--- src/rtl/debounce_pkg.sv ---
// Shared state encoding and default timing for the switch debounce channels.
package debounce_pkg;

    // 10 ms of stable level at 50 MHz
    localparam int unsigned CNT_MAX_DEFAULT = 500000;

    typedef enum logic [1:0] {
        ST_LO      = 2'd0,
        ST_WAIT_HI = 2'd1,
        ST_HI      = 2'd2,
        ST_WAIT_LO = 2'd3
    } state_t;

endpackage

--- src/rtl/debounce_chan.sv ---
// One switch channel: 2-flop synchroniser feeding a counter-based debounce FSM
// with registered level and one-cycle rise/fall pulses.
module debounce_chan
    import debounce_pkg::*;
#(
    parameter int unsigned CNT_MAX = CNT_MAX_DEFAULT
) (
    input  logic Clk,
    input  logic Resetn,
    input  logic i_raw,
    output logic o_clean,
    output logic o_rise,
    output logic o_fall
);

    localparam int unsigned CNT_W = $clog2(CNT_MAX);
    localparam logic [CNT_W-1:0] CNT_LAST = CNT_W'(CNT_MAX - 1);

    logic             r_s1;
    logic             r_s2;
    state_t           r_state;
    logic [CNT_W-1:0] r_cnt;
    logic             r_clean;
    logic             r_rise;
    logic             r_fall;

    state_t           w_state_nxt;
    logic [CNT_W-1:0] w_cnt_nxt;
    logic             w_clean_nxt;
    logic             w_rise_nxt;
    logic             w_fall_nxt;

    // Synchroniser plus all FSM state and output registers
    always_ff @(posedge Clk or negedge Resetn) begin
        if (!Resetn) begin
            r_s1    <= 1'b0;
            r_s2    <= 1'b0;
            r_state <= ST_LO;
            r_cnt   <= '0;
            r_clean <= 1'b0;
            r_rise  <= 1'b0;
            r_fall  <= 1'b0;
        end else begin
            r_s1    <= i_raw;
            r_s2    <= r_s1;
            r_state <= w_state_nxt;
            r_cnt   <= w_cnt_nxt;
            r_clean <= w_clean_nxt;
            r_rise  <= w_rise_nxt;
            r_fall  <= w_fall_nxt;
        end
    end

    // Any return to the accepted level before acceptance zeroes the count
    always_comb begin
        w_state_nxt = r_state;
        w_cnt_nxt   = r_cnt;
        w_clean_nxt = r_clean;
        w_rise_nxt  = 1'b0;
        w_fall_nxt  = 1'b0;
        case (r_state)
            ST_LO: begin
                if (r_s2) begin
                    w_state_nxt = ST_WAIT_HI;
                    w_cnt_nxt   = CNT_W'(1);
                end else begin
                    w_cnt_nxt   = '0;
                end
            end
            ST_WAIT_HI: begin
                if (!r_s2) begin
                    w_state_nxt = ST_LO;
                    w_cnt_nxt   = '0;
                end else if (r_cnt == CNT_LAST) begin
                    w_state_nxt = ST_HI;
                    w_cnt_nxt   = '0;
                    w_clean_nxt = 1'b1;
                    w_rise_nxt  = 1'b1;
                end else begin
                    w_cnt_nxt   = r_cnt + CNT_W'(1);
                end
            end
            ST_HI: begin
                if (!r_s2) begin
                    w_state_nxt = ST_WAIT_LO;
                    w_cnt_nxt   = CNT_W'(1);
                end else begin
                    w_cnt_nxt   = '0;
                end
            end
            ST_WAIT_LO: begin
                if (r_s2) begin
                    w_state_nxt = ST_HI;
                    w_cnt_nxt   = '0;
                end else if (r_cnt == CNT_LAST) begin
                    w_state_nxt = ST_LO;
                    w_cnt_nxt   = '0;
                    w_clean_nxt = 1'b0;
                    w_fall_nxt  = 1'b1;
                end else begin
                    w_cnt_nxt   = r_cnt + CNT_W'(1);
                end
            end
            default: begin
                w_state_nxt = ST_LO;
                w_cnt_nxt   = '0;
                w_clean_nxt = 1'b0;
            end
        endcase
    end

    assign o_clean = r_clean;
    assign o_rise  = r_rise;
    assign o_fall  = r_fall;

endmodule

--- src/rtl/switch_debounce_sync.sv ---
// Slide-switch front end: WIDTH independent synchronise-and-debounce channels
// producing clean levels and one-cycle edge pulses.
module switch_debounce_sync
    import debounce_pkg::*;
#(
    parameter int unsigned WIDTH   = 2,
    parameter int unsigned CNT_MAX = CNT_MAX_DEFAULT
) (
    input  logic             Clk,
    input  logic             Resetn,
    input  logic [WIDTH-1:0] SW_raw,
    output logic [WIDTH-1:0] SW_clean,
    output logic [WIDTH-1:0] SW_rise,
    output logic [WIDTH-1:0] SW_fall
);

    for (genvar i = 0; i < int'(WIDTH); i++) begin : g_chan
        debounce_chan #(
            .CNT_MAX (CNT_MAX)
        ) u_chan (
            .Clk     (Clk),
            .Resetn  (Resetn),
            .i_raw   (SW_raw[i]),
            .o_clean (SW_clean[i]),
            .o_rise  (SW_rise[i]),
            .o_fall  (SW_fall[i])
        );
    end

endmodule

--- config.mk ---
export PLATFORM = ihp-sg13g2
export DESIGN_NAME = switch_debounce_sync
export DESIGN_NICKNAME = d
export VERILOG_FILES = /design/src/rtl/debounce_pkg.sv /design/src/rtl/debounce_chan.sv /design/src/rtl/switch_debounce_sync.sv
export SDC_FILE = /design/constraint.sdc
export NUM_CORES = 1
export LEC_CHECK = 0
export BUFFER_PORTS_ARGS = -buffer_cell sg13g2_buf_4
export CAP_MARGIN = 20
export CORE_UTILIZATION = 40
export DETAILED_ROUTE_END_ITERATION = 10
export GPL_TIMING_DRIVEN = 0
export PLACE_DENSITY_LB_ADDON = 0.12
export SYNTH_ARGS = -nofsm -noshare
export SYNTH_HDL_FRONTEND = slang
export SYNTH_SLANG_ARGS = --single-unit
export TNS_END_PERCENT = 1
--- constraint.sdc ---
create_clock -name Clk -period 1.66 [get_ports Clk]
set_input_delay 0.166 -clock Clk [delete_from_list [all_inputs] [get_ports Clk]]
set_output_delay 0.166 -clock Clk [all_outputs]
set_load 0.02 [all_outputs]
==> impl_metrics.csv, run 1 <==
group,metric,value,unit
setup_path,cp-end-kind,"flop",
finish,nets,301,
placed_design,io_buffers,9,
pwr,p_int,1920,µW
logic_synthesis,synth.area.top_cells,"dfrbpq_1 (54%), xnor2_1 (6.8%), nor2_1 (5.1%), nor3_1 (3.5%), nor4_1 (3.3%)",
sta,rsz0062_at_grt,"no",
clocking,numCtsBuffers,9,
setup_path,path_cells,"nand4_1 -> nor4_1 -> mux2_1 -> nor4_1",
routing,via_count,1868,
routing,drc_errors,0,
setup_path,startpoint_type,"flop",
logic_synthesis,yosysTopAreaCell,"dfrbpq_1",
pwr,clkPwrFrac,21.4,%
setup_path,critPathKind,"reg -> reg",
sta,hold_viol,0,
logic_synthesis,synthFlopType,"dfrbpq_1",
routing,wl_per_cell,22.8,µm
logic_synthesis,muxShareOfSynthArea,2.72,%
logic_synthesis,synth-seq-cells,52,
logic_synthesis,synth_nets,264,
logic_synthesis,synth_top_area_share,54.5,%
floorplanning,fp.coreArea,11400,µm²
clocking,cts_num_sinks,52,
sta,period_needed,1410,ps
sta,maxSlewViolCount,0,
pwr,finalPower,2230,µW
logic_synthesis,synth_compound_area_share,1.36,%
grt,grt_pass1_wl,11.6,mm
finish,area_growth,9.08,%
logic_synthesis,synthCells,260,
clocking,cts-root-buf,"buf_4",
placed_design,dp_hpwl,4.92,mm
floorplanning,io_pins,10,
clocking,cts_tree,"built",
sta,drv_fanout,0,
setup_path,required,1760,ps
logic_synthesis,ys_types,26,
routing,antenna_left,0,
logic_synthesis,synth_area_per_cell,18.0,µm²
floorplanning,dieArea,20500,µm²
routing,wl,6.82,mm
placed_design,place_inst,284,
floorplanning,fp.dieW,143,µm
pwr,p_comb_share,2.3,%
sta,layout_worst_path_cycle_share,85.1,%
worst_hold_path,hold_class,"reg -> reg",
floorplanning,nWellTaps,0,
sta,skew,5.10,ps
finish,layout.cells.non_filler,299,
status,outcome,"completed",
logic_synthesis,synthSimpleGateAreaFrac,27.8,%
logic_synthesis,yosysMostFrequentCell,"dfrbpq_1",
grt,overflow,0,
placed_design,gp_congestion,0.453,
logic_synthesis,ys_warn_count,1,
setup_path,cpPeakStageDelay,350,ps
floorplanning,start_util,41.1,%
clocking,insertion_delay,240,ps
pwr,p_leak,0.415,µW
sta,fin_setup_tns,0,ps
setup_path,crit_arrival,1510,ps
grt,grt_max_degree,9,
finish,antennaDiodeCount,0,
setup_path,crit_top_cell,"nor4_1",
logic_synthesis,synthTopCellsByCount,"dfrbpq_1 (52), nor2_1 (33), xnor2_1 (22)",
setup_path,crit_fanout,7,
routing,vias_per_cell,6.25,
clocking,cts_max_level,3,
floorplanning,dieHeight,143,µm
setup_path,crit_slowest_cell,"nand4_1",
pwr,seq_power_share,76.4,%
pwr,switchingPower,312,µW
sta,maxSlewHeadroom,84.9,%
clocking,post-cts-setup-buffers,0,
sta,finalSetupViolCount,0,
logic_synthesis,syn_area,4680,µm²
finish,layout-drive-gt1-share,9.03,%
job,maxCapViolCount,0,
sta,tightest_slew,379,ps
pwr,ir_drop,1950,µV
pwr,power.density,438,nW/µm²
logic_synthesis,synth_xor_area_share,9.93,%
routing,drtIter0Drc,99,
sta,max_freq,708,MHz
routing,dr.pass1.iters,4,
floorplanning,rows,28,
logic_synthesis,synth_comb_area_leader,"simple AND/OR/NAND/NOR gates",
grt,antenna_found_initial,0,
placed_design,pre_cts_ws,246,ps
clocking,clockBufferDepth,2,
sta,fin_ws,247,ps
logic_synthesis,yosysSeqAreaShare,54.5,%
grt,first_global_vias,1943,
pwr,swShare,14.0,%
grt,grt_util_all_layers,5.10,%
clocking,clkTransAtPathRegs,50,ps
## flip-flops by register name (all words and copies together) (netlist names)
name / cells
g_chan.u_chan.r_s2: 2
g_chan.u_chan.o_fall: 2
g_chan.u_chan.o_clean: 2
g_chan.u_chan.r_cnt: 38
g_chan.u_chan.r_s1: 2
g_chan.u_chan.o_rise: 2
g_chan.u_chan.r_state: 4
## routing by layer
metal / GRT usage, % / vias up / wire [µm]
Metal3: 7.63 / 20 / 2810
Metal1: - / 1010 / -
Metal4: 0.0684 / 2 / 66
Metal2: 13.4 / 836 / 3910
Metal5: 0 / - / 24
## power by group through the flow
stage	clock, µW	sequential [µW]	combinational [µW]
floorplan	0	1730	16.9
global placement	0	1730	41.3
detailed placement	0	1730	49.4
CTS	499	1700	49.7
global route	551	1700	57.9
finish	477	1700	50.9
## through the flow
stage / hold slack [ps] / cell area, µm² / util [%]
2_1_floorplan: 184 / 4680 / -
3_3_place_gp: 184 / 4810 / 42.2
3_5_place_dp: 187 / 4920 / 43.2
4_1_cts: 1.98 / 5070 / 44.5
5_1_grt: 207 / 5100 / 44.8
6_report: 198 / 5100 / 44.8
## area by class of cell
type	instances	area (µm²)
clock inverters	4	21.8
fillers	663	6280
inverters	14	76.2
multi-input cells	182	1960
clock buffers	9	131
repair buffers	26	272
flip-flops and latches	52	2550
plain buffers	12	96.2
## cells in the final DEF (no fill, tap or decap), drive strengths merged
| master | instances |
|---|---|
| mux2 | 7 |
| dlygate4sd3 | 2 |
| and4 | 1 |
| nand2b | 4 |
| or4 | 4 |
| xor2 | 10 |
| nor3 | 20 |
| or2 | 1 |
| o21ai | 3 |
| inv | 18 |
| nor2 | 33 |
| xnor2 | 22 |
| nand4 | 13 |
| nor2b | 6 |
| and2 | 6 |
| nor4 | 18 |
| a21oi | 4 |
| buf | 45 |
| and3 | 2 |
| dfrbpq | 52 |
| nand2 | 12 |
| nand3 | 16 |
## cell families after synthesis
group / count (synthesis)
AO/OA/AOI/OAI: 7
buffers and inverters: 26
XOR/XNOR: 32
multiplexers: 7
AND/OR/NAND/NOR: 136
flip-flops: 52
## critical path: cells and delay by family, from the launching register on
kind	cells	cell delay [ps]
flip-flops	1	250
AND/OR/NAND/NOR	3	800
multiplexers	1	230
## worst paths after layout
path	start	end	depth (start not counted)	slack [ps]
min in group asynchronous	Resetn	g_chan[1].u_chan.r_cnt[8]	2	310
max in group asynchronous	Resetn	g_chan[1].u_chan.r_cnt[17]	3	1050
min reg2reg	g_chan[1].u_chan.r_s1	g_chan[1].u_chan.r_s2	0	200
max	g_chan[1].u_chan.r_cnt[6]	g_chan[1].u_chan.r_cnt[17]	4	250
min	g_chan[1].u_chan.r_s1	g_chan[1].u_chan.r_s2	0	200
max reg2reg	g_chan[1].u_chan.r_cnt[6]	g_chan[1].u_chan.r_cnt[17]	4	250
## repair_timing
item | in CTS | in global routing
endpoints found under the hold margin | 0 | 2
hold buffers | 0 | 2
resized for setup | 0 | 0
No activity file was read; power rests on OpenSTA's default activity.
==> inputs of run 2 (changes only) <==
--- a/config.mk
+++ b/config.mk
@@ -11,6 +11,7 @@
 export DETAILED_ROUTE_END_ITERATION = 10
 export GPL_TIMING_DRIVEN = 0
 export PLACE_DENSITY_LB_ADDON = 0.12
+export RECOVER_POWER = 25
 export SYNTH_ARGS = -nofsm -noshare
 export SYNTH_HDL_FRONTEND = slang
 export SYNTH_SLANG_ARGS = --single-unit
==> run 2 against run 1 <==
  * Non-clock buffer count did not move
  * Clock skew barely moved
  * Utilization fell by 0.064 points
  * Combinational power fell by 3%
  * Via count barely moved
  * Highest routed layer unchanged
  * Cell count did not move
  * Critical path depth did not move
  * Worst setup slack barely moved
  * Clock power barely moved
  * Fmax barely moved
  * Die area did not move
==> impl_metrics.csv, run 2 (synthesis results as in run 1) <==
group,metric,value,unit
finish,antennaDiodeCount,0,
clocking,clkTransAtPathRegs,50,ps
pwr,switchingPower,312,µW
routing,drtIter0Drc,105,
setup_path,crit_top_cell,"nor4_1",
finish,top_regs,"g_chan.u_chan.r_cnt (38), g_chan.u_chan.r_state (4)",
clocking,cts_tree,"built",
routing,drc_errors,0,
floorplanning,rows,28,
grt,first_global_vias,1943,
floorplanning,dieHeight,143,µm
pwr,power.density,438,nW/µm²
finish,multi_input_area,1960,µm²
setup_path,crit_fanout,7,
sta,finalSetupViolCount,0,
floorplanning,dieArea,20500,µm²
routing,vias_per_cell,6.24,
finish,nets,301,
routing,metal3_length,2.82,mm
status,outcome,"completed",
pwr,p_int,1920,µW
routing,wl,6.82,mm
clocking,cts-root-buf,"buf_4",
sta,drv_fanout,0,
job,maxCapViolCount,0,
clocking,cts_num_sinks,52,
finish,largest_reg_flops,38,
pwr,p_leak,0.415,µW
clocking,hold_buffers,0,
pwr,finalPower,2230,µW
pwr,ir_drop,2050,µV
clocking,cts_resized,0,
floorplanning,io_pins,10,
clocking,clockBufferDepth,2,
sta,fin_ws,247,ps
floorplanning,start_util,41.1,%
setup_path,startpoint_type,"flop",
pwr,swShare,14.0,%
setup_path,path_delay_family,"simple AND/OR/NAND/NOR gates",
grt,antenna_found_initial,0,
sta,rsz0062_at_grt,"no",
setup_path,crit_arrival,1510,ps
setup_path,rrSetupSlack,250,ps
routing,via_count,1867,
placed_design,dpl_cell_area,4920,µm²
clocking,cts_max_level,3,
pwr,p_comb_share,2.2,%
floorplanning,fp.dieW,143,µm
sta,max_freq,708,MHz
finish,regMostFlops,"g_chan.u_chan.r_cnt",
grt,overflow,0,
sta,maxSlewHeadroom,84.9,%
finish,area_growth,8.93,%
routing,metal2Wirelength,3.91,mm
clocking,insertion_delay,240,ps
pwr,seq_power_share,76.4,%
setup_path,required,1760,ps
setup_path,critPathKind,"reg -> reg",
setup_path,crit_slowest_cell,"nand4_1",
grt,grt_util_all_layers,5.10,%
sta,hold_viol,0,
setup_path,cp-end-kind,"flop",
finish,layout-drive-gt1-share,8.03,%
floorplanning,nWellTaps,0,
sta,period_needed,1410,ps
placed_design,io_buffers,9,
worst_hold_path,worstHoldStart,"g_chan[1].u_chan.r_s1",
routing,wl_metal4,66,µm
finish,fin_area,5090,µm²
sta,fin_setup_tns,0,ps
grt,grt_max_degree,9,
worst_hold_path,hold_class,"reg -> reg",
floorplanning,fp.coreArea,11400,µm²
placed_design,dp_hpwl,4.92,mm
routing,dr.pass1.iters,4,
routing,antenna_left,0,
clocking,post-cts-setup-buffers,0,
setup_path,path_cells,"nand4_1 -> nor4_1 -> mux2_1 -> nor4_1",
sta,maxSlewViolCount,0,
pwr,clkPwrFrac,21.4,%
grt,grt_pass1_wl,11.6,mm
sta,layout_worst_path_cycle_share,85.1,%
clocking,numCtsBuffers,9,
sta,skew,5.11,ps
setup_path,r2r_start,"g_chan[1].u_chan.r_cnt[6]",
finish,fillers,664,
finish,final_common_cell,"dfrbpq_1",
routing,wl_per_cell,22.8,µm
placed_design,gp_congestion,0.453,
sta,tightest_slew,379,ps
setup_path,worstSetupStartpoint,"g_chan[1].u_chan.r_cnt[6]",
finish,ff_latch_area,2550,µm²
setup_path,path_buf_inv,0,
placed_design,pre_cts_ws,246,ps
finish,layout_common_cells,"dfrbpq_1 (52), nor2_1 (33), buf_1 (26), xnor2_1 (22)",
setup_path,cpPeakStageDelay,350,ps
run 2: layout make-up:
| type | count | share of cell area, % |
|---|---|---|
| Buffer | 12 | 1.89 |
| Timing Repair Buffer | 26 | 5.20 |
| Clock buffer | 9 | 2.57 |
| Multi-Input combinational cell | 182 | 38.4 |
| Sequential cell | 52 | 50.0 |
| Clock inverter | 4 | 0.428 |
| Inverter | 14 | 1.50 |
run 2: per-stage QoR:
stage,util [%],instances,hold WS [ps]
6_report,44.8,299,198
5_1_grt,44.8,299,207
4_1_cts,44.5,297,1.98
3_5_place_dp,43.2,284,187
3_3_place_gp,42.2,269,184
2_1_floorplan,-,260,184
run 2: worst paths after layout:
kind,endpoint,depth (start not counted)
min,g_chan[1].u_chan.r_s2,0
max in group asynchronous,g_chan[1].u_chan.r_cnt[17],3
max,g_chan[1].u_chan.r_cnt[17],4
min in group asynchronous,g_chan[1].u_chan.r_cnt[8],2
min reg2reg,g_chan[1].u_chan.r_s2,0
max reg2reg,g_chan[1].u_chan.r_cnt[17],4
run 2: power by group through the flow:
stage          Sequential [µW]  Combinational (µW)  Clock [µW]
3_5_place_dp              1730                49.4           0
6_report                  1700                49.5         477
5_1_grt                   1700                56.5         551
4_1_cts                   1700                49.7         499
3_3_place_gp              1730                41.3           0
2_1_floorplan             1730                16.9           0
run 2: per-layer routing:
layer / track usage, % / part of all wire [%] / up-vias
Metal3: 7.63 / 41 / 20
Metal5: 0 / 0.35 / -
Metal2: 13.4 / 57 / 835
Metal4: 0.0684 / 0.97 / 2
Metal1: - / - / 1010
